File: config.mk
export PLATFORM = ihp-sg13g2
export DESIGN_NAME = his_builder_fsm
export DESIGN_NICKNAME = d
export VERILOG_FILES = /design/src/rtl/his_builder_pkg.sv /design/src/rtl/his_peak_tracker.sv /design/src/rtl/his_builder_fsm.sv
export SDC_FILE = /design/constraint.sdc
export NUM_CORES = 1
export LEC_CHECK = 0
export BUFFER_PORTS_ARGS = -buffer_cell sg13g2_buf_2
export CAP_MARGIN = 10
export CORE_ASPECT_RATIO = 2
export CORE_MARGIN = 35
export CORE_UTILIZATION = 45
export CTS_CLUSTER_DIAMETER = 60
export DETAILED_ROUTE_END_ITERATION = 10
export PLACE_DENSITY_LB_ADDON = 0.1
export SLEW_MARGIN = 20
export SYNTH_ARGS = -nofsm -noshare
export SYNTH_HDL_FRONTEND = slang
export SYNTH_SLANG_ARGS = --single-unit
File: constraint.sdc
create_clock -name clk -period 2.75 [get_ports clk]
set_input_delay 0.4125 -clock clk [delete_from_list [all_inputs] [get_ports clk]]
set_output_delay 0.4125 -clock clk [all_outputs]
set_load 0.005 [all_outputs]
File: src/rtl/his_builder_pkg.sv
// Shared defaults, FSM state encoding and width helpers for the histogram peak builder.
// Latency: n/a (declarations only).
// Backpressure: n/a (declarations only).
package his_builder_pkg;

    localparam int NP_DEF            = 10;
    localparam int PIXEL_NUM_DEF     = 3;
    localparam int ACQ_NUM_DEF       = 16;
    localparam int BIN_BITS_DEF      = 4;

    typedef enum logic [1:0] {
        IDLE  = 2'd0,
        ACCUM = 2'd1,
        DONE  = 2'd2
    } hisState_t;

    // Index width that never collapses to zero bits when the range is a single entry.
    function automatic int safeClog2(input int n);
        return (n > 1) ? $clog2(n) : 1;
    endfunction

endpackage

File: src/rtl/his_peak_tracker.sv
// Per-pixel peak tracker: keeps the highest histogram count seen and the lower edge of its bin.
// Latency: 1 cycle, an update strobed at edge k is visible in peakResult after edge k.
// Backpressure: none, every strobed update is absorbed in the same cycle.
//
// Ports: clk/res (sync, active-high) | upd strobe, newCnt (post-increment bin count),
//        bin (bin index of the sample) | peakResult (bin lower edge of the current peak).
module his_peak_tracker #(
    parameter int NP       = 10,
    parameter int BIN_BITS = 4,
    parameter int CW       = 5
) (
    input  logic                clk,
    input  logic                res,
    input  logic                upd,
    input  logic [CW-1:0]       newCnt,
    input  logic [BIN_BITS-1:0] bin,
    output logic [NP-1:0]       peakResult
);

    logic [CW-1:0] peakCnt;

    // Strictly-greater compare: on a tie the bin that reached the count first stays the peak.
    always_ff @(posedge clk) begin
        if (res) begin
            peakCnt    <= '0;
            peakResult <= '0;
        end else if (upd && (newCnt > peakCnt)) begin
            peakCnt    <= newCnt;
            peakResult <= NP'(bin) << (NP - BIN_BITS);
        end
    end

endmodule

File: src/rtl/his_builder_fsm.sv
// Builds per-pixel TDC histograms over a frame of acquisitions and reports each pixel's peak bin.
// Latency: 1 cycle from an accepted sample to its effect on peakResult; done rises one cycle after the last sample.
// Backpressure: none; wrEn is ignored once the frame is complete until res.
//
// Ports: clk, res (sync, active-high) | wrEn, data (timestamp for the current pixel, 0 = no photon)
//        | peakResult[pixel] (peak bin lower edge), done (frame complete).
module his_builder_fsm
    import his_builder_pkg::*;
#(
    parameter int NP                = NP_DEF,
    parameter int PIXEL_NUM_PER_RAM = PIXEL_NUM_DEF,
    parameter int ACQ_NUM           = ACQ_NUM_DEF,
    parameter int BIN_BITS          = BIN_BITS_DEF
) (
    input  logic          clk,
    input  logic          res,
    input  logic          wrEn,
    input  logic [NP-1:0] data,
    output logic [NP-1:0] peakResult [PIXEL_NUM_PER_RAM-1:0],
    output logic          done
);

    localparam int CW    = $clog2(ACQ_NUM + 1);
    localparam int PW    = safeClog2(PIXEL_NUM_PER_RAM);
    localparam int AW    = safeClog2(ACQ_NUM);
    localparam int NBINS = 1 << BIN_BITS;

    hisState_t           state;
    hisState_t           stateNext;
    logic                accept;
    logic                sampleHit;
    logic                lastSample;
    logic [PW-1:0]       pixPtr;
    logic [AW-1:0]       acqCnt;
    logic [BIN_BITS-1:0] bin;
    logic [CW-1:0]       curCnt;
    logic [CW-1:0]       newCnt;
    logic [CW-1:0]       hist [PIXEL_NUM_PER_RAM][NBINS];

    assign bin        = data[NP-1 -: BIN_BITS];
    assign lastSample = (pixPtr == PW'(PIXEL_NUM_PER_RAM - 1)) && (acqCnt == AW'(ACQ_NUM - 1));
    assign sampleHit  = accept && (data != '0);

    // Read-modify-write happens entirely within one cycle on registers, so back-to-back
    // samples to the same pixel (single-pixel configuration) see the freshly written count.
    assign curCnt = hist[pixPtr][bin];
    assign newCnt = (&curCnt) ? curCnt : curCnt + CW'(1);

    // State register
    always_ff @(posedge clk) begin
        if (res) begin
            state <= IDLE;
        end else begin
            state <= stateNext;
        end
    end

    // Next-state logic; the final sample may also be the very first when the frame is one sample long.
    always_comb begin
        stateNext = state;
        case (state)
            IDLE: begin
                if (wrEn) begin
                    stateNext = lastSample ? DONE : ACCUM;
                end
            end
            ACCUM: begin
                if (wrEn && lastSample) begin
                    stateNext = DONE;
                end
            end
            DONE:    stateNext = DONE;
            default: stateNext = IDLE;
        endcase
    end

    // Output logic
    always_comb begin
        accept = 1'b0;
        done   = 1'b0;
        case (state)
            IDLE:    accept = wrEn;
            ACCUM:   accept = wrEn;
            DONE:    done   = 1'b1;
            default: accept = 1'b0;
        endcase
    end

    // Pointers and histogram storage
    always_ff @(posedge clk) begin
        if (res) begin
            pixPtr <= '0;
            acqCnt <= '0;
            for (int p = 0; p < PIXEL_NUM_PER_RAM; p++) begin
                for (int b = 0; b < NBINS; b++) begin
                    hist[p][b] <= '0;
                end
            end
        end else if (accept) begin
            if (pixPtr == PW'(PIXEL_NUM_PER_RAM - 1)) begin
                pixPtr <= '0;
                acqCnt <= acqCnt + AW'(1);
            end else begin
                pixPtr <= pixPtr + PW'(1);
            end
            if (sampleHit) begin
                hist[pixPtr][bin] <= newCnt;
            end
        end
    end

    for (genvar p = 0; p < PIXEL_NUM_PER_RAM; p++) begin : gPeak
        his_peak_tracker #(
            .NP       (NP),
            .BIN_BITS (BIN_BITS),
            .CW       (CW)
        ) uPeak (
            .clk        (clk),
            .res        (res),
            .upd        (sampleHit && (pixPtr == PW'(p))),
            .newCnt     (newCnt),
            .bin        (bin),
            .peakResult (peakResult[p])
        );
    end

endmodule

File: ihp-sg13g2_excerpts/config.mk
# Some lines of ihp-sg13g2/config.mk
# A value set with ?= is a default, which the design's own settings replace.
export DONT_USE_CELLS += \
sg13g2_lgcp_1 \
sg13g2_sighold \
sg13g2_slgcp_1 \
sg13g2_dfrbp_2
export MIN_ROUTING_LAYER    ?= Metal2
export MAX_ROUTING_LAYER    ?= Metal5
File: ihp-sg13g2_excerpts/tech.lef
# Some lines of ihp-sg13g2/lef/sg13g2_tech.lef
LAYER Metal2
  TYPE ROUTING ;
  DIRECTION VERTICAL ;
  PITCH 0.48 ;
  WIDTH 0.20 ;
END Metal2
LAYER Metal3
  TYPE ROUTING ;
  DIRECTION HORIZONTAL ;
  PITCH 0.42 ;
  WIDTH 0.20 ;
END Metal3
LAYER Metal4
  TYPE ROUTING ;
  DIRECTION VERTICAL ;
  PITCH 0.48 ;
  WIDTH 0.20 ;
END Metal4
LAYER Metal5
  TYPE ROUTING ;
  DIRECTION HORIZONTAL ;
  PITCH 0.42 ;
  WIDTH 0.20 ;
END Metal5
# Some lines of ihp-sg13g2/lef/sg13g2_stdcell.lef
SITE CoreSite
  CLASS CORE ;
  SIZE 0.48 BY 3.78 ;
END CoreSite
File: ihp-sg13g2_excerpts/setRC.tcl
# Some lines of ihp-sg13g2/setRC.tcl
# Resistance in kohm and capacitance in pF, per um of wire. Final timing uses extracted values instead.
set_layer_rc -layer Metal2 -resistance 2.53519E-03 -capacitance 1.69121E-04
set_layer_rc -layer Metal3 -resistance 1.54329E-03 -capacitance 1.82832E-04
set_layer_rc -layer Metal4 -resistance 6.31424E-04 -capacitance 1.66454E-04
set_layer_rc -layer Metal5 -resistance 6.84051E-04 -capacitance 8.57431E-05
set_wire_rc -signal -resistance 2.07259E-03 -capacitance 1.73072E-04
set_wire_rc -clock -resistance 2.48603E-03 -capacitance 1.44812E-04
File: ihp-sg13g2_excerpts/cells.lib
/* Parts of the Liberty data used for synthesis and timing (excerpt, values as in the source).
   Cells: for some kinds of gate, the type with the most total area after synthesis of run 1. It
   also covers part of the worst setup path after synthesis of run 1. Delay tables are given for
   some arcs of that path. Where several tables fit an arc's edges, the slowest sets its delay;
   tables that set no delay on this path are left out. Further tables are examples, with their first
   few index points only. Other cells, attributes and tables are omitted. */
/* ihp-sg13g2/lib/sg13g2_stdcell_typ_1p20V_25C.lib */
library (sg13g2_stdcell_typ_1p20V_25C) {
  delay_model : table_lookup;
  capacitive_load_unit (1,pf);
  leakage_power_unit : "1pW";
  time_unit : "1ns";
  voltage_unit : "1V";
  input_threshold_pct_fall : 50;
  input_threshold_pct_rise : 50;
  nom_temperature : 25;
  nom_voltage : 1.2;
  output_threshold_pct_fall : 50;
  output_threshold_pct_rise : 50;
  slew_lower_threshold_pct_fall : 20;
  slew_lower_threshold_pct_rise : 20;
  slew_upper_threshold_pct_fall : 80;
  slew_upper_threshold_pct_rise : 80;
  operating_conditions (sg13g2_stdcell_typ_1p20V_25C) {
    process : 1;
    temperature : 25;
    voltage : 1.2;
  }
  power_lut_template (POWER_7x7ds1) {
    variable_1 : input_transition_time;
    variable_2 : total_output_net_capacitance;
  }
  lu_table_template (TIMING_DELAY_7x7ds1) {
    variable_1 : input_net_transition;
    variable_2 : total_output_net_capacitance;
  }
  power_lut_template (passive_POWER_7x1ds1) {
    variable_1 : input_transition_time;
  }
  cell (sg13g2_and2_1) {
    area : 9.072;
    pin (X) {
      direction : "output";
      function : "(A*B)";
      max_capacitance : 0.3;
      timing () {
        related_pin : "A";
        timing_sense : positive_unate;
        timing_type : combinational;
        cell_rise (TIMING_DELAY_7x7ds1) {
          index_1 ("0.0186, 0.0966, 0.174, 0.3294, 0.6408, 1.263, 2.5074");
          index_2 ("0.001, 0.0234, 0.039, 0.0648, 0.108, 0.18, 0.3");
          values ( \
            "0.0662975, 0.135082, 0.178785, 0.250414, 0.370133, 0.569514, 0.901405", \
            "0.0984872, 0.168245, 0.211872, 0.283658, 0.403311, 0.603293, 0.934841", \
            "0.119611, 0.190195, 0.234048, 0.305842, 0.425474, 0.624939, 0.957404", \
            "0.149466, 0.222967, 0.266575, 0.337999, 0.457728, 0.657588, 0.989787", \
            "0.189275, 0.270038, 0.31354, 0.384691, 0.503639, 0.703789, 1.03538", \
            "0.24278, 0.336912, 0.380839, 0.4522, 0.570777, 0.769751, 1.10164", \
            "0.314294, 0.430414, 0.478318, 0.550556, 0.670703, 0.870141, 1.2022" \
          );
        }
      }
    }
    pin (A) {
      direction : "input";
      capacitance : 0.00254256;
      rise_capacitance : 0.00254437;
      fall_capacitance : 0.00254074;
    }
    pin (B) {
      direction : "input";
      capacitance : 0.00253612;
      rise_capacitance : 0.0025895;
      fall_capacitance : 0.00248274;
    }
  }
  cell (sg13g2_buf_8) {
    area : 23.5872;
    pin (X) {
      direction : "output";
      function : "A";
      max_capacitance : 2.4;
      timing () {
        related_pin : "A";
        timing_sense : positive_unate;
        timing_type : combinational;
        cell_rise (TIMING_DELAY_7x7ds1) {
          index_1 ("0.0186, 0.0966, 0.174, 0.3294, 0.6408, 1.263, 2.5074");
          index_2 ("0.001, 0.1872, 0.312, 0.5184, 0.864, 1.44, 2.4");
          values ( \
            "0.0558704, 0.128711, 0.172578, 0.244419, 0.365035, 0.565099, 0.898737", \
            "0.0936785, 0.167695, 0.211413, 0.283443, 0.403843, 0.604508, 0.938082", \
            "0.118276, 0.194256, 0.23788, 0.309986, 0.430223, 0.630608, 0.964049", \
            "0.153844, 0.234287, 0.277558, 0.348997, 0.468887, 0.668695, 1.00243", \
            "0.202884, 0.292883, 0.335451, 0.406911, 0.526009, 0.725633, 1.05896", \
            "0.269509, 0.377137, 0.419155, 0.489546, 0.608051, 0.806617, 1.13888", \
            "0.359444, 0.487487, 0.536873, 0.606497, 0.725066, 0.923544, 1.25452" \
          );
        }
      }
    }
    pin (A) {
      direction : "input";
      capacitance : 0.00856578;
      rise_capacitance : 0.00870885;
      fall_capacitance : 0.00842272;
    }
  }
  cell (sg13g2_dfrbpq_1) {
    area : 48.9888;
    cell_leakage_power : 510.516;
    pin (Q) {
      direction : "output";
      function : "IQ";
      max_capacitance : 0.3;
    }
    pin (CLK) {
      direction : "input";
      capacitance : 0.00276968;
      rise_capacitance : 0.00296935;
      fall_capacitance : 0.00253673;
      internal_power () {
        rise_power (passive_POWER_7x1ds1) {
          index_1 ("0.0186, 0.0966, 0.174");
          values ( \
            "0.0110468, 0.0106605, 0.0106869" \
          );
        }
      }
    }
    pin (D) {
      direction : "input";
      capacitance : 0.00141962;
      rise_capacitance : 0.00140953;
      fall_capacitance : 0.00142972;
    }
    pin (RESET_B) {
      direction : "input";
      capacitance : 0.00508666;
      rise_capacitance : 0.00509659;
      fall_capacitance : 0.00507838;
    }
    ff (IQ,IQN) {
      clear : "RESET_B'";
      clocked_on : "CLK";
      next_state : "D";
    }
  }
  cell (sg13g2_mux2_1) {
    area : 18.144;
    pin (X) {
      direction : "output";
      function : "(!S*A0)+(S*A1)";
      max_capacitance : 0.3;
      timing () {
        related_pin : "S";
        timing_sense : negative_unate;
        timing_type : combinational;
        when : "(A0 * !A1)";
        cell_fall (TIMING_DELAY_7x7ds1) {
          index_1 ("0.0186, 0.0966, 0.174, 0.3294, 0.6408, 1.263, 2.5074");
          index_2 ("0.001, 0.0234, 0.039, 0.0648, 0.108, 0.18, 0.3");
          values ( \
            "0.138607, 0.204684, 0.240811, 0.299048, 0.395457, 0.555442, 0.821987", \
            "0.171992, 0.237997, 0.274246, 0.332492, 0.428918, 0.58914, 0.855724", \
            "0.193266, 0.259153, 0.295551, 0.353757, 0.450214, 0.610351, 0.876965", \
            "0.223782, 0.289763, 0.326061, 0.384371, 0.480781, 0.640974, 0.90745", \
            "0.268417, 0.334422, 0.370815, 0.429111, 0.525507, 0.685743, 0.952196", \
            "0.330238, 0.396961, 0.433315, 0.491585, 0.588106, 0.748273, 1.01484", \
            "0.412935, 0.481315, 0.517845, 0.576458, 0.672935, 0.833431, 1.0999" \
          );
        }
      }
    }
    pin (A0) {
      direction : "input";
      capacitance : 0.00278055;
      rise_capacitance : 0.00282301;
      fall_capacitance : 0.00273808;
    }
    pin (A1) {
      direction : "input";
      capacitance : 0.00288461;
      rise_capacitance : 0.0029269;
      fall_capacitance : 0.00284232;
    }
    pin (S) {
      direction : "input";
      capacitance : 0.00505031;
      rise_capacitance : 0.00509659;
      fall_capacitance : 0.00500403;
    }
  }
  cell (sg13g2_mux4_1) {
    area : 38.1024;
    cell_leakage_power : 464.975;
    pin (X) {
      direction : "output";
      function : "(A0*(!S0*!S1))+(A1*(S0*!S1))+(A2*(!S0*S1))+(A3*(S0*S1))";
      max_capacitance : 0.3;
      internal_power () {
        related_pin : "S1";
        rise_power (POWER_7x7ds1) {
          index_1 ("0.0186, 0.0966");
          index_2 ("0.001, 0.0234, 0.039");
          values ( \
            "0.00743647, 0.00773567, 0.00778137", \
            "0.00772987, 0.00809227, 0.00811607" \
          );
        }
      }
    }
    pin (A0) {
      direction : "input";
      capacitance : 0.0027824;
      rise_capacitance : 0.00282588;
      fall_capacitance : 0.00273892;
    }
    pin (A1) {
      direction : "input";
      capacitance : 0.00275974;
      rise_capacitance : 0.00280055;
      fall_capacitance : 0.00271894;
    }
    pin (A2) {
      direction : "input";
      capacitance : 0.00278105;
      rise_capacitance : 0.0028228;
      fall_capacitance : 0.0027393;
    }
    pin (A3) {
      direction : "input";
      capacitance : 0.00284281;
      rise_capacitance : 0.00288339;
      fall_capacitance : 0.00280222;
    }
    pin (S0) {
      direction : "input";
      capacitance : 0.00824878;
      rise_capacitance : 0.00983066;
      fall_capacitance : 0.0066669;
    }
    pin (S1) {
      direction : "input";
      capacitance : 0.00501805;
      rise_capacitance : 0.0050733;
      fall_capacitance : 0.0049628;
    }
  }
  cell (sg13g2_nand2_1) {
    area : 7.2576;
    cell_leakage_power : 81.2456;
    pin (Y) {
      direction : "output";
      function : "!(A*B)";
      max_capacitance : 0.3;
    }
    pin (A) {
      direction : "input";
      capacitance : 0.00288593;
      rise_capacitance : 0.00292764;
      fall_capacitance : 0.00284422;
    }
    pin (B) {
      direction : "input";
      capacitance : 0.00297812;
      rise_capacitance : 0.00309603;
      fall_capacitance : 0.0028602;
    }
  }
  cell (sg13g2_nor2_1) {
    area : 7.2576;
    cell_leakage_power : 82.9235;
    pin (Y) {
      direction : "output";
      function : "!(A+B)";
      max_capacitance : 0.3;
    }
    pin (A) {
      direction : "input";
      capacitance : 0.00304068;
      rise_capacitance : 0.00301218;
      fall_capacitance : 0.00306918;
    }
    pin (B) {
      direction : "input";
      capacitance : 0.00291906;
      rise_capacitance : 0.00299277;
      fall_capacitance : 0.00284534;
    }
  }
  cell (sg13g2_o21ai_1) {
    area : 9.072;
    cell_leakage_power : 126.64;
    pin (Y) {
      direction : "output";
      function : "!((A1+A2)*B1)";
      max_capacitance : 0.3;
    }
    pin (A1) {
      direction : "input";
      capacitance : 0.00337155;
      rise_capacitance : 0.00346418;
      fall_capacitance : 0.00327892;
    }
    pin (A2) {
      direction : "input";
      capacitance : 0.0033406;
      rise_capacitance : 0.00352754;
      fall_capacitance : 0.00315366;
    }
    pin (B1) {
      direction : "input";
      capacitance : 0.00320963;
      rise_capacitance : 0.00329962;
      fall_capacitance : 0.00311964;
    }
  }
}
# ---- Word level (Yosys, flattened, before mapping)
# Memory sizes are Yosys's and may differ from the RTL's. A register that Yosys moved wholly into a read port is not among the register bits.
# Index checks and enable logic that the tools add are counted.
dict set report totals {
  output_inout_bits 31
  in_bits 13
  mem_bits_ro 0
  n_memories 1
  ram_bits 240
  elab_cells 68
  register_bits 35
  latch_bits 0
}
dict set report classes {
  div 0
  n_mux 24
  bitwise 1
  eq_ne 7
  add_sub_neg 3
  reduce_logical 18
  mul 0
  order_cmp 5
  n_shift 0
}
# name depth word_bits read_ports rd_clocked_by_memory_dff wr line_no
set mem_list {}
lappend mem_list {hist 3 80 1 1 3 his_builder_fsm.sv:38} ;# logic [CW-1:0] hist [PIXEL_NUM_PER_RAM][NBINS];
# operator n
set op_table {}
lappend op_table {{$mux 80} 3}
lappend op_table {{$reduce_or 80->1} 1}
lappend op_table {{$bmux 5 s4} 1}
lappend op_table {{$demux 5 s4} 1}
lappend op_table {{$mux 5} 4}
lappend op_table {{$gt 5x5->1} 3}
lappend op_table {{$mux 2} 7}
lappend op_table {{$logic_and 1x1->1} 10}
lappend op_table {{$reduce_bool 10->1} 1}
lappend op_table {{$mux 1} 7}
lappend op_table {{$pmux 2 s3} 1}
lappend op_table {{$add 5x1->5 const B} 1}
lappend op_table {{$ge 5x5->1 const B} 1}
lappend op_table {{$lt 5x1->1 const B} 1}
lappend op_table {{$not 4->5} 1}
lappend op_table {{$reduce_and 5->1} 1}
lappend op_table {{$add 4x1->4 const B} 1}
lappend op_table {{$eq 2x1->1 const B} 2}
lappend op_table {{$eq 2x2->1 const B} 2}
lappend op_table {{$eq 4x4->1 const B} 1}
lappend op_table {{$logic_not 2->1} 2}
lappend op_table {{$ne 2x2->1 const B} 2}
lappend op_table {{$reduce_and 2->1} 2}
lappend op_table {{$add 2x1->2 const B} 1}
lappend op_table {{$reduce_or 2->1} 1}

# ---- Logic depth before layout (Yosys ltp)
# Gate-level depths: netlist of run 1.
dict set report depth {
  word_depth 10
  depth_mapped 19
  depth_no_buf 11
}

# ---- Modules after synthesis
# Synthesis of run 1 repeated with hierarchy kept, for this count alone.
dict set report hier_totals {
  hier_cells 1822
  hier_area_um2 32950.6
}
# module instances seq_area_each_um2 area_each_um2 cells_per_inst
set modules_own_cells {}
lappend modules_own_cells {his_builder_fsm 1 16166.3 29766.6 1585}
lappend modules_own_cells {his_peak_tracker 3 440.9 1061.3 79}

# ---- Worst setup path after synthesis of run 1
# Ideal clock, no wire load.
dict set report synth_path {
  kind {input port to flip-flop}
  start {in data[6]}
  end {reg gPeak[2].uPeak.peakCnt[2]}
  required_time_ns 2.628
  t_arrival_ns 2.297
  stages 18
  setup_time_ns 0.122
  slack_ns 0.331
  path_buffers 8
  cell_sequence {buf_8 -> nor2b_1 -> buf_8 -> and2_1 -> buf_8 -> a221oi_1 -> and4_1 -> buf_4 -> a221oi_1 -> buf_8 -> a21o_1 -> and2_2 -> buf_8 -> buf_16 -> a22oi_1 -> a221oi_1 -> buf_8 -> mux2_1}
}
dict set report synth_between {
  elab_chain_len 8
  word_cells_on_any_way 12
  classes_between {add/sub: 1; order compare: 1; mux: 4; bitwise: 1; reduce/logical: 5}
}
# item line_no
set synth_lines {}
lappend synth_lines {{start, declared} his_builder_fsm.sv:18} ;# input logic [NP-1:0] data,
lappend synth_lines {{$not 4->5 (not written as such)} his_builder_fsm.sv:46} ;# assign curCnt = hist[pixPtr][bin];
lappend synth_lines {{$bmux 5 s4} his_builder_fsm.sv:46}
lappend synth_lines {{$mux 5 (not written as such) (2 in a row)} his_builder_fsm.sv:46}
lappend synth_lines {{$add 5x1->5 / $reduce_and 5->1 (equally long branches)} his_builder_fsm.sv:47} ;# assign newCnt = (&curCnt) ? curCnt : curCnt + CW'(1);
lappend synth_lines {{$mux 5} his_builder_fsm.sv:47}
lappend synth_lines {{$gt 5x5->1} his_peak_tracker.sv:27} ;# end else if (upd && (newCnt > peakCnt)) begin
lappend synth_lines {{$logic_and 1x1->1} his_peak_tracker.sv:27}
lappend synth_lines {{end signal, assigned} his_peak_tracker.sv:28} ;# peakCnt <= newCnt;
lappend synth_lines {{end, declared} his_peak_tracker.sv:20} ;# logic [CW-1:0] peakCnt;
# Several ways; a longest one is shown, not always the timed one. The select of a mux whose other input is x is not followed.
# A chain may end at the register's enable or synchronous reset.

# ---- The excerpt's cells in the synthesized netlist of run 1
# lib_cell n area_um2
set synth_cells_by_type {}
lappend synth_cells_by_type {dfrbpq_1 357 17489.0}
lappend synth_cells_by_type {mux4_1 67 2552.9}
lappend synth_cells_by_type {mux2_1 112 2032.1}
lappend synth_cells_by_type {o21ai_1 217 1968.6}
lappend synth_cells_by_type {nand2_1 214 1553.1}
lappend synth_cells_by_type {nor2_1 131 950.7}
lappend synth_cells_by_type {buf_8 26 613.3}
lappend synth_cells_by_type {and2_1 18 163.3}
lappend synth_cells_by_type {{types not in the excerpt (32)} 607 6511.4}
lappend synth_cells_by_type {{all cells} 1749 33834.5}

# ---- Worst setup path after synthesis of run 1, arc by arc
# Ideal clock, no wire load.
dict set report synth_launch {
  kind {input port to flip-flop}
  input_arrival_ns 0.4125
}
# lib_cell arc edges in_slew_ns fanout output_load_pF arc_delay_ns out_arrival_ns
set synth_arcs {}
lappend synth_arcs {buf_8 {A -> X} {rise -> rise} 0.0000 6 0.0214 0.0548 0.4673}
lappend synth_arcs {nor2b_1 {B_N -> Y} {rise -> rise} 0.0234 1 0.0087 0.1191 0.5864}
lappend synth_arcs {buf_8 {A -> X} {rise -> rise} 0.0916 10 0.0281 0.1020 0.6884}
lappend synth_arcs {and2_1 {A -> X} {rise -> rise} 0.0307 1 0.0087 0.0950 0.7834}
lappend synth_arcs {buf_8 {A -> X} {rise -> rise} 0.0488 7 0.0208 0.0783 0.8618}
lappend synth_arcs {a221oi_1 {B2 -> Y} {rise -> fall} 0.0253 1 0.0024 0.0586 0.9204}
lappend synth_arcs {and4_1 {D -> X} {fall -> fall} 0.0746 1 0.0036 0.1110 1.0314}
lappend synth_arcs {buf_4 {A -> X} {fall -> fall} 0.0267 6 0.0173 0.0776 1.1090}
lappend synth_arcs {a221oi_1 {A1 -> Y} {fall -> rise} 0.0285 1 0.0087 0.1795 1.2885}
lappend synth_arcs {buf_8 {A -> X} {rise -> rise} 0.1780 10 0.0354 0.1332 1.4217}
lappend synth_arcs {a21o_1 {A2 -> X} {rise -> rise} 0.0380 2 0.0057 0.1077 1.5294}
lappend synth_arcs {and2_2 {B -> X} {rise -> rise} 0.0389 1 0.0087 0.1083 1.6377}
lappend synth_arcs {buf_8 {A -> X} {rise -> rise} 0.0376 3 0.0239 0.0741 1.7118}
lappend synth_arcs {buf_16 {A -> X} {rise -> rise} 0.0263 10 0.0290 0.0652 1.7770}
lappend synth_arcs {a22oi_1 {B2 -> Y} {rise -> fall} 0.0216 1 0.0030 0.0438 1.8208}
lappend synth_arcs {a221oi_1 {B2 -> Y} {fall -> rise} 0.0605 1 0.0087 0.1919 2.0127}
lappend synth_arcs {buf_8 {A -> X} {rise -> rise} 0.1781 8 0.0408 0.1355 2.1482}
lappend synth_arcs {mux2_1 {S -> X} {rise -> fall} 0.0405 1 0.0014 0.1492 2.2974}
dict set report synth_capture {
  t_arrival_ns 2.2974
  required_time_ns 2.6281
  slack_ns 0.3307
}

==> results of run 1 <==
==> cell type report <==
| cell class | count | area, um2 | area share [%] |
|---|---|---|---|
| inverters | 11 | 61.7 | 0.155 |
| multi-input cells | 1159 | 13500 | 33.9 |
| clock buffers | 58 | 2630 | 6.59 |
| tie cells | 375 | 2720 | 6.82 |
| repair buffers | 333 | 3450 | 8.63 |
| clock inverters | 4 | 23.6 | 0.0591 |
| flip-flops and latches | 357 | 17500 | 43.8 |
==> synth_stat cells <==
| library cell | n |
|---|---|
| nor4_1 | 12 |
| or2_1 | 35 |
| nand3_1 | 20 |
| dfrbpq_1 | 357 |
| buf_8 | 26 |
| mux2_1 | 112 |
| nor3_1 | 12 |
| and2_1 | 18 |
| tielo | 1 |
| a21o_1 | 12 |
| nor4_2 | 3 |
| buf_16 | 12 |
| nor2_1 | 131 |
| nand4_1 | 7 |
| xor2_1 | 3 |
| a21oi_1 | 88 |
| nand2_2 | 1 |
| nor3_2 | 1 |
| and3_1 | 6 |
| nor2b_1 | 50 |
| inv_2 | 1 |
| mux4_1 | 67 |
| nor2_2 | 1 |
| xnor2_1 | 2 |
| nand2_1 | 214 |
| nand2b_1 | 17 |
| a221oi_1 | 14 |
| nor2b_2 | 2 |
| a22oi_1 | 12 |
| and4_1 | 6 |
| o21ai_1 | 217 |
| tiehi | 1 |
| buf_4 | 22 |
| or4_1 | 3 |
| buf_1 | 97 |
| a21oi_2 | 1 |
| nand3b_1 | 91 |
| and2_2 | 1 |
| inv_1 | 10 |
| buf_2 | 63 |
==> path summary, 6_finish.rpt <==
path / from / endpoint / cells after the start
worst max-delay path: register / hist[1][73] / 17
worst min-delay path: hist[3][74] / hist[3][74] / 2
worst max register to register: register / hist[1][73] / 17
worst min register to register: hist[3][74] / hist[3][74] / 2
==> through the flow <==
stage | utilization [%] | setup WS [ns]
after floorplan | - | 0.331
after global placement | 50.3 | -0.130
after detailed placement | 50.3 | -0.139
after CTS | 53.9 | 0.00502
after global routing | 54.1 | 0.00164
final | 54.1 | 0.208
==> logic make-up after synthesis <==
group | count (synthesis) | synth area share (%)
flip-flops | 357 | 51.7
XOR/XNOR | 5 | 0.215
other | 2 | 0.0429
multiplexers | 179 | 13.6
AND/OR/NAND/NOR | 631 | 16.5
buffers and inverters | 231 | 8.32
AO/OA/AOI/OAI | 344 | 9.66
==> layer usage <==
| layer | GRT usage (%) | up-vias | part of all wire [%] |
|---|---|---|---|
| Metal1 | - | 7116 | - |
| Metal2 | 22.2 | 6706 | 58 |
| Metal3 | 10.6 | 388 | 37 |
| Metal4 | 0.453 | 2 | 5.2 |
| Metal5 | 0 | - | 0.0013 |
==> worst reg2reg max path: stages (launching register included) <==
cell and delay [ns]:
dfrbpq_2 0.23, buf_16 0.11, buf_16 0.11, buf_2 0.12, mux4_1 0.25, mux4_1 0.28
nand3_1 0.08, and4_1 0.24, nand2_1 0.13, a21o_1 0.15, and2_2 0.11, buf_1 0.07
nand2_1 0.06, buf_4 0.16, buf_2 0.16, nor2_1 0.05, a21oi_1 0.08, nor2_1 0.05
==> sequential cells by signal, summed over array words and instances (netlist names), named ones only <==
| signal | cells |
|---|---|
| gPeak.uPeak.peakCnt | 15 |
| gPeak.uPeak.peakResult | 12 |
| hist | 320 |
| pixPtr | 2 |
| state | 2 |
| acqCnt | 4 |
==> what timing repair did <==
| action | 4_1_cts | 5_1_grt |
|---|---|---|
| pin swaps | 1 | 6 |
| gates resized for setup | 0 | 8 |
| setup buffers | 2 | 4 |
| hold endpoints to repair | 0 | 0 |
| setup endpoints to repair | 12 | 274 |
==> power by group through the flow <==
stage,registers [mW],clock network (mW),logic (mW)
after floorplan,7.22,0,0.606
after global placement,7.24,0,0.771
after detailed placement,7.24,0,0.771
after CTS,7.18,4.70,0.775
after global routing,7.18,4.88,0.850
final,7.18,4.67,0.789
==> placed cells by master (no fill, tap or decap), drive strengths merged <==
master / synthesis / layout
xor2: 3 / 3
a22oi: 12 / 12
tielo: 1 / 18
a221oi: 14 / 14
dfrbpq: 357 / 357
xnor2: 2 / 2
mux2: 112 / 112
buf: 220 / 391
o21ai: 217 / 217
nand3: 20 / 20
nor2b: 52 / 52
and4: 6 / 6
tiehi: 1 / 357
or2: 35 / 35
or4: 3 / 3
and3: 6 / 6
nor4: 15 / 15
a21o: 12 / 12
a21oi: 89 / 89
and2: 19 / 19
inv: 11 / 15
nand4: 7 / 7
nand2: 215 / 215
nor3: 13 / 13
nor2: 132 / 132
mux4: 67 / 67
nand3b: 91 / 91
nand2b: 17 / 17
==> results.py, run 1 <==
metrics = {
    "routing": {
        "routed-via-count": 14212,
        "drt_first_pass_iters": 4,
        "wirelength_metal2_um": 43000,
        "routed-wl-metal4_um": 3870,
        "remaining_drc_errors": 0,
        "viasPerCell": 6.19,
        "final_antenna_net_count": 0,
        "wl_metal3_um": 27500,
        "drt_iter0_drc": 895,
        "drt-total-wl_um": 74300,
        "wl_per_cell_um": 32.3,
    },
    "setup_path": {
        "cpMaxStageDelayCell": "mux4_1",
        "critPathLaunchType": "register",
        "critical-path-top-delay-family": "simple AND/OR/NAND/NOR gates",
        "cp_num_buf_inv": 6,
        "path_max_fanout": 8,
        "cp_cell_sequence": "buf_16 > buf_16 > buf_2 > mux4_1 > mux4_1 > nand3_1 > and4_1 > nand2_1 > a21o_1 > and2_2 > buf_1 > nand2_1 > buf_4 > buf_2 > nor2_1 > a21oi_1 > nor2_1",
        "max_stage_delay_ns": 0.28,
        "end_kind": "register",
        "reg2reg_slack_ns": 0.21,
        "crit_type": "reg2reg",
        "critPathArrivalTime_ns": 2.70,
        "critPathRequiredTime_ns": 2.91,
    },
    "floorplan": {
        "die-area_um2": 121000,
        "taps": 0,
        "fp-row-count": 101,
        "ios": 44,
        "core-area_um2": 73900,
        "initial_utilization_pct": 45.8,
        "die_width_um": 264,
        "chipHeight_um": 458,
    },
    "clocking": {
        "cts_root_buf": "buf_16",
        "insertion_delay_ns": 0.28,
        "numCtsBuffers": 55,
        "cts_tree": "built",
        "clk_pin_slew_ns": 0.03,
        "cts_buffer_depth": 3,
        "htreeDepth": 3,
        "hold_buffers": 0,
        "clkSinkCount": 357,
    },
    "finish": {
        "syn2layout_area_growth_pct": 18.0,
        "drive_above_1_share_pct": 8.88,
        "instances_no_fill": 2297,
        "fill_cells": 4016,
        "layout.nets": 2305,
        "num_antenna_cells": 0,
        "design_area_um2": 39900,
    },
    "placed_design": {
        "place_inst": 2229,
        "dp_hpwl_um": 58500,
        "finalWeightedCongestion": 0.532,
        "dpl_cell_area_um2": 37200,
        "portBuffers": 25,
    },
    "timing": {
        "rsz0062_at_grt": "no",
        "final.setup.tns_ns": 0,
        "hold_viol": 0,
        "drv_fanout": 0,
        "max_freq_mhz": 393,
        "report.final.slew_viol_count": 0,
        "fin_crit_ns": 2.54,
        "slew_headroom_pct": 80.0,
        "fin_skew_ns": 0.00977,
        "tightest_slew_ns": 0.502,
        "finalCritPeriodShare_pct": 92.4,
        "whs_ns": 0.282,
        "setup_viol": 0,
    },
    "power": {
        "p_int_mw": 10.6,
        "combinationalPowerShare_pct": 6.2,
        "p_seq_share_pct": 56.8,
        "total_leakage_power_nw": 2340,
        "clkPwrFrac_pct": 36.9,
        "switching_share_pct": 16.0,
        "power_mw": 12.6,
        "vdd_drop_max_uv": 6940,
        "powerDensity_nw_per_um2": 317,
        "switchingPower_mw": 2.02,
    },
    "global_route": {
        "grt_max_degree": 9,
        "grt_pass1_wl_um": 109000,
        "grt_pass1_vias": 14138,
        "track_usage_pct": 8.02,
        "overflow": 0,
        "antenna_found_initial": 0,
    },
    "synthesis": {
        "yosysSeqAreaShare_pct": 51.7,
        "post_synth_num_cell_types": 40,
        "ys_seq_elements": 357,
        "yosysWarnings": 1,
        "synth.area.top_cells": "dfrbpq_1, mux4_1, mux2_1, o21ai_1, nand2_1",
        "yosysTopAreaCell": "dfrbpq_1",
        "syn-cell-area_um2": 33800,
        "synth.top_cell.area_share_pct": 51.7,
        "syn_area_per_cell_um2": 19.3,
        "synth_cells": 1749,
    },
    "status": {
        "outcome": "finished clean",
    },
    "min_path": {
        "hp-class": "reg2reg",
    },
    "run": {
        "maxCapViolCount": 0,
    },
}
No activity file was read; power rests on OpenSTA's default activity.
==> run 2, diff against run 1 <==
--- a/config.mk
+++ b/config.mk
@@ -13,7 +13,8 @@
 export CTS_CLUSTER_DIAMETER = 60
 export DETAILED_ROUTE_END_ITERATION = 10
 export PLACE_DENSITY_LB_ADDON = 0.1
-export SLEW_MARGIN = 20
+export RECOVER_POWER = 25
+export SLEW_MARGIN = 15
 export SYNTH_ARGS = -nofsm -noshare
 export SYNTH_HDL_FRONTEND = slang
 export SYNTH_SLANG_ARGS = --single-unit
==> run 2 against run 1 <==
Critical path depth is 2 lower. Utilization is 0.14 points lower. Combinational power is 0.8% lower. Sequential cell count stayed put. Clock-buffer cell count stayed put. Wire length hardly changed. Power hardly changed. Register-to-register slack hardly changed. Non-clock buffer count stayed put. Global-route usage stayed put. Cell count stayed put. Largest power group unchanged. Highest routed layer unchanged.
==> results.py, run 2 (same netlist as run 1, synthesis figures left out) <==
metrics = {
    "status": {
        "outcome": "finished clean",
    },
    "setup_path": {
        "r2r_cells": 15,
        "crit_type": "reg2reg",
        "end_kind": "register",
        "cp_num_buf_inv": 5,
        "reg2reg_slack_ns": 0.22,
        "cp_cell_sequence": "buf_16 > buf_16 > buf_2 > mux4_1 > mux4_1 > nand3_1 > and4_1 > nand2_1 > a21o_1 > and2_2 > buf_1 > o21ai_1 > a21o_1 > buf_8 > mux2_1",
        "critPathRequiredTime_ns": 2.91,
        "critical-path-top-delay-family": "multiplexers",
        "r2r-end": "gPeak[0].uPeak.peakResult[6]",
        "critPathLaunchType": "register",
        "max_stage_delay_ns": 0.28,
        "path_max_fanout": 8,
        "critPathArrivalTime_ns": 2.69,
        "cpMaxStageDelayCell": "mux4_1",
    },
    "finish": {
        "num_antenna_cells": 0,
        "drive_above_1_share_pct": 7.79,
        "final_cell_mix": "tiehi, dfrbpq_1, buf_1",
        "multiInputGateArea_um2": 13500,
        "max_flop_register": "hist",
        "fill_cells": 4038,
        "layout.nets": 2305,
        "final_common_cell": "tiehi",
        "design_area_um2": 39800,
        "syn2layout_area_growth_pct": 17.7,
        "largest_register_ffs": 320,
        "regArea_um2": 17500,
        "largestRegisters": "hist (320), gPeak.uPeak.peakCnt (15), gPeak.uPeak.peakResult (12)",
    },
    "floorplan": {
        "chipHeight_um": 458,
        "die-area_um2": 121000,
        "taps": 0,
        "fp-row-count": 101,
        "initial_utilization_pct": 45.8,
        "ios": 44,
        "die_width_um": 264,
        "core-area_um2": 73900,
    },
    "timing": {
        "setup_viol": 0,
        "max_freq_mhz": 395,
        "report.final.slew_viol_count": 0,
        "whs_ns": 0.282,
        "finalCritPeriodShare_pct": 92.1,
        "rsz0062_at_grt": "no",
        "fin_crit_ns": 2.53,
        "tightest_slew_ns": 0.470,
        "final.setup.tns_ns": 0,
        "drv_fanout": 0,
        "slew_headroom_pct": 81.3,
        "hold_viol": 0,
        "fin_skew_ns": 0.00974,
    },
    "min_path": {
        "holdPathEnd": "hist[3][74]",
        "hp-class": "reg2reg",
        "min_from": "hist[3][74]",
        "min_delay_path_depth": 2,
    },
    "routing": {
        "viasPerCell": 6.18,
        "drt_iter0_drc": 880,
        "routed-wl-metal4_um": 3720,
        "wirelength_metal2_um": 43000,
        "wl_metal3_um": 27500,
        "final_antenna_net_count": 0,
        "drt-total-wl_um": 74300,
        "routed-via-count": 14188,
        "wl_per_cell_um": 32.3,
        "drt_first_pass_iters": 5,
        "top_layer": "Metal5",
        "remaining_drc_errors": 0,
    },
    "clocking": {
        "cts_buffer_depth": 3,
        "numCtsBuffers": 55,
        "cts_root_buf": "buf_16",
        "hold_buffers": 0,
        "clkSinkCount": 357,
        "clk_pin_slew_ns": 0.03,
        "htreeDepth": 3,
        "cts_tree": "built",
        "insertion_delay_ns": 0.28,
    },
    "global_route": {
        "track_usage_pct": 8.02,
        "grt_pass1_vias": 14138,
        "overflow": 0,
        "antenna_found_initial": 0,
        "grt_max_degree": 9,
        "grt_pass1_wl_um": 109000,
    },
    "power": {
        "clkPwrFrac_pct": 36.9,
        "vdd_drop_max_uv": 6960,
        "powerDensity_nw_per_um2": 317,
        "power_mw": 12.6,
        "total_leakage_power_nw": 2340,
        "switchingPower_mw": 2.02,
        "switching_share_pct": 16.0,
        "combinationalPowerShare_pct": 6.2,
        "p_int_mw": 10.6,
        "p_seq_share_pct": 56.9,
    },
    "run": {
        "maxCapViolCount": 0,
    },
    "placed_design": {
        "dp_hpwl_um": 58500,
        "finalWeightedCongestion": 0.532,
        "dpl_cell_area_um2": 37200,
        "portBuffers": 25,
    },
}
[run 2: changes by cell type in the layout (fill, tap and decap cells not counted)]
cell,previous run,this run
buf_1,203,228
buf_2,70,50
buf_4,23,21
buf_8,31,28
[run 2: final cells by class]
cell class                      instances  area share (%)
Sequential cell                       357            43.9
Multi-Input combinational cell       1159            34.0
Timing Repair Buffer                  333            8.40
Tie cell                              375            6.84
Clock buffer                           58            6.61
Inverter                               11           0.155
Clock inverter                          4          0.0592
[run 2: power groups by stage]
stage	Combinational [mW]	Clock (mW)	Sequential (mW)
2_1_floorplan	0.606	0	7.22
3_3_place_gp	0.771	0	7.24
3_5_place_dp	0.771	0	7.24
4_1_cts	0.775	4.70	7.18
5_1_grt	0.844	4.88	7.18
6_report	0.783	4.67	7.18
[run 2: worst register-to-register path, stage by stage, from the launching register on]
cell      delay [ns]
dfrbpq_2        0.23
buf_16          0.11
buf_16          0.11
buf_2           0.12
mux4_1          0.24
mux4_1          0.28
nand3_1         0.08
and4_1          0.24
nand2_1         0.13
a21o_1          0.15
and2_2          0.11
buf_1           0.11
o21ai_1         0.10
a21o_1          0.14
buf_8           0.10
mux2_1          0.16
[run 2: metal layers]
metal   up-vias  global-route usage, %
Metal2     6694                   22.2
Metal5        -                      0
Metal1     7116                      -
Metal4        6                  0.453
Metal3      372                   10.6
[run 2: what timing repair did]
| action | in CTS | in global routing |
|---|---|---|
| endpoints found under the setup margin | 12 | 274 |
| setup buffers | 2 | 4 |
| gates resized for setup | 0 | 8 |
| hold endpoints to repair | 0 | 0 |
| pin swaps | 1 | 6 |
[run 2: per-stage QoR]
step	std cells	setup WS [ns]	util (%)
6_report	2297	0.217	53.9
3_3_place_gp	2229	-0.130	50.3
3_5_place_dp	2229	-0.139	50.3
4_1_cts	2293	0.00502	53.9
2_1_floorplan	2122	0.331	-
5_1_grt	2297	0.00106	53.9
[run 2: how the worst max path moves through the flow]
stage | slack (ns) | to | cells after the start | start
2_1_floorplan | 0.33 | gPeak[2].uPeak.peakCnt[2] | 18 | data[6]
5_1_grt | 0.001 | gPeak[0].uPeak.peakResult[6] | 15 | register
3_3_place_gp | -0.13 | gPeak[1].uPeak.peakResult[8] | 15 | data[6]
6_report | 0.22 | gPeak[0].uPeak.peakResult[6] | 15 | register
4_1_cts | 0.005 | gPeak[1].uPeak.peakResult[8] | 15 | register
3_5_place_dp | -0.14 | gPeak[1].uPeak.peakResult[8] | 15 | data[6]
==> run 3, diff against run 2 <==
==> constraint.sdc (replaced) <==
create_clock -name clk -period 2.84 [get_ports clk]
set_input_delay 0.426 -clock clk [delete_from_list [all_inputs] [get_ports clk]]
set_output_delay 0.426 -clock clk [all_outputs]
set_load 0.005 [all_outputs]
==> run 3 against run 2 <==
Clock skew down 0.0023 ns. Cell count down 1.0%. Highest routed layer unchanged. Worst hold slack worse by 0.0022 ns. Via count up 0.18%. Die area unchanged. Clock power down 3%. Global-route usage about the same.
==> results.py, run 3 (same netlist as run 1, synthesis figures left out) <==
metrics = {
    "floorplan": {
        "die_width_um": 264,
        "chipHeight_um": 458,
        "ios": 44,
        "core-area_um2": 73900,
        "die-area_um2": 121000,
        "initial_utilization_pct": 45.8,
        "taps": 0,
        "fp-row-count": 101,
    },
    "run": {
        "maxCapViolCount": 0,
    },
    "timing": {
        "fin_skew_ns": 0.00744,
        "report.final.slew_viol_count": 0,
        "whs_ns": 0.280,
        "tightest_slew_ns": 0.525,
        "setup_viol": 0,
        "max_freq_mhz": 368,
        "slew_headroom_pct": 79.1,
        "fin_crit_ns": 2.72,
        "hold_viol": 0,
        "finalCritPeriodShare_pct": 95.8,
        "final.setup.tns_ns": 0,
        "drv_fanout": 0,
    },
    "global_route": {
        "grt_max_degree": 9,
        "antenna_found_initial": 0,
        "grt_pass1_wl_um": 109000,
        "grt_pass1_vias": 14107,
        "overflow": 0,
        "track_usage_pct": 8.00,
    },
    "finish": {
        "fill_cells": 4080,
        "syn2layout_area_growth_pct": 16.2,
        "max_flop_register": "hist",
        "num_antenna_cells": 0,
        "largest_register_ffs": 320,
        "final_cell_mix": "dfrbpq_1, tiehi, o21ai_1",
        "utilization_pct": 53.2,
        "multiInputGateArea_um2": 13500,
        "layout.nets": 2283,
        "largestRegisters": "hist (320), gPeak.uPeak.peakCnt (15), gPeak.uPeak.peakResult (12)",
        "instances_no_fill": 2274,
        "drive_above_1_share_pct": 7.56,
        "regArea_um2": 17500,
    },
    "routing": {
        "wl_per_cell_um": 32.8,
        "wirelength_metal2_um": 43400,
        "final_antenna_net_count": 0,
        "drt-total-wl_um": 74500,
        "viasPerCell": 6.25,
        "drt_first_pass_iters": 5,
        "remaining_drc_errors": 0,
        "drt_iter0_drc": 999,
        "routed-via-count": 14214,
        "top_layer": "Metal5",
        "wl_metal3_um": 27500,
        "routed-wl-metal4_um": 3680,
    },
    "setup_path": {
        "end_kind": "register",
        "path_max_fanout": 8,
        "critPathRequiredTime_ns": 3.00,
        "cp_cell_sequence": "buf_8 > buf_4 > mux4_1 > nor3_1 > nor4_2 > nand3_1 > buf_2 > and2_1 > o21ai_1 > nand3_1 > a221oi_1 > a22oi_1 > a221oi_1 > buf_8 > mux2_1",
        "crit_type": "reg2reg",
        "critPathArrivalTime_ns": 2.88,
        "cpMaxStageDelayCell": "mux4_1",
        "critPathLaunchType": "register",
        "max_stage_delay_ns": 0.25,
    },
    "placed_design": {
        "finalWeightedCongestion": 0.515,
        "place_inst": 2211,
        "dp_hpwl_um": 59300,
        "portBuffers": 25,
    },
    "power": {
        "switching_share_pct": 16.1,
        "p_int_mw": 10.2,
        "powerDensity_nw_per_um2": 311,
        "p_seq_share_pct": 56.9,
        "combinationalPowerShare_pct": 6.0,
        "clkPwrFrac_pct": 37.1,
        "switchingPower_mw": 1.96,
        "power_mw": 12.2,
        "total_leakage_power_nw": 2360,
        "vdd_drop_max_uv": 6250,
    },
    "clocking": {
        "numCtsBuffers": 55,
        "htreeDepth": 3,
        "cts_tree": "built",
        "insertion_delay_ns": 0.28,
        "hold_buffers": 0,
        "clk_pin_slew_ns": 0.02,
        "cts_root_buf": "buf_16",
        "cts_buffer_depth": 3,
        "clkSinkCount": 357,
    },
    "min_path": {
        "min_from": "hist[2][66]",
        "hp-class": "reg2reg",
    },
    "status": {
        "outcome": "finished clean",
    },
}
## run 3: cell count changes in the layout (fill, tap and decap cells not counted), moves of 2 or more
| cell | change |
|---|---|
| inv_1 | -2 |
| nor4_2 | -2 |
| buf_16 | -6 |
| buf_4 | +8 |
| buf_1 | -17 |
| buf_8 | -10 |
| buf_2 | +3 |
| nor4_1 | +2 |
## run 3: cell type report
class	instances	share of cell area [%]
timing repair buffer	311	7.27
multi-input combinational	1159	34.4
inverter	11	0.157
clock inverter	3	0.0508
sequential	357	44.5
tie	375	6.92
clock buffer	58	6.69
## run 3: timing repair
action,CTS,global route
setup endpoints to repair,0,75
setup buffers,0,2
resized for setup,0,4
## run 3: final timing paths
path                            cells after the start  slack (ns)                           end
worst min-delay path                                2        0.28                   hist[2][66]
worst max-delay path                               15        0.12  gPeak[2].uPeak.peakResult[7]
worst min register to register                      2        0.28                   hist[2][66]
worst max register to register                     15        0.12  gPeak[2].uPeak.peakResult[7]
## run 3: metrics by stage
step,worst slack [ns],area [um2]
CTS,0.0444,39300
global placement,-0.0320,36700
detailed placement,-0.0731,36700
finish,0.120,39300
global route,-0.00585,39300
floorplan,0.407,36500
## run 3: power groups by stage
stage / logic (mW) / registers (mW) / clock network (mW)
final: 0.731 / 6.95 / 4.53
after global routing: 0.789 / 6.96 / 4.73
after CTS: 0.723 / 6.95 / 4.56
after detailed placement: 0.721 / 7.01 / 0
after global placement: 0.719 / 7.01 / 0
after floorplan: 0.587 / 6.99 / 0
## run 3: routing by layer
layer   up-vias  global-route usage, %
Metal1     7087                      -
Metal2     6732                   22.2
Metal3      389                   10.6
Metal4        6                  0.411
Metal5        -                      0
## run 3: critical path, delay by kind of cell, from the launching register on
family	cells	cell delay [ns]
simple gates	5	0.69
compound gates	4	0.63
buf+inv	4	0.62
mux	2	0.41
flops	1	0.24
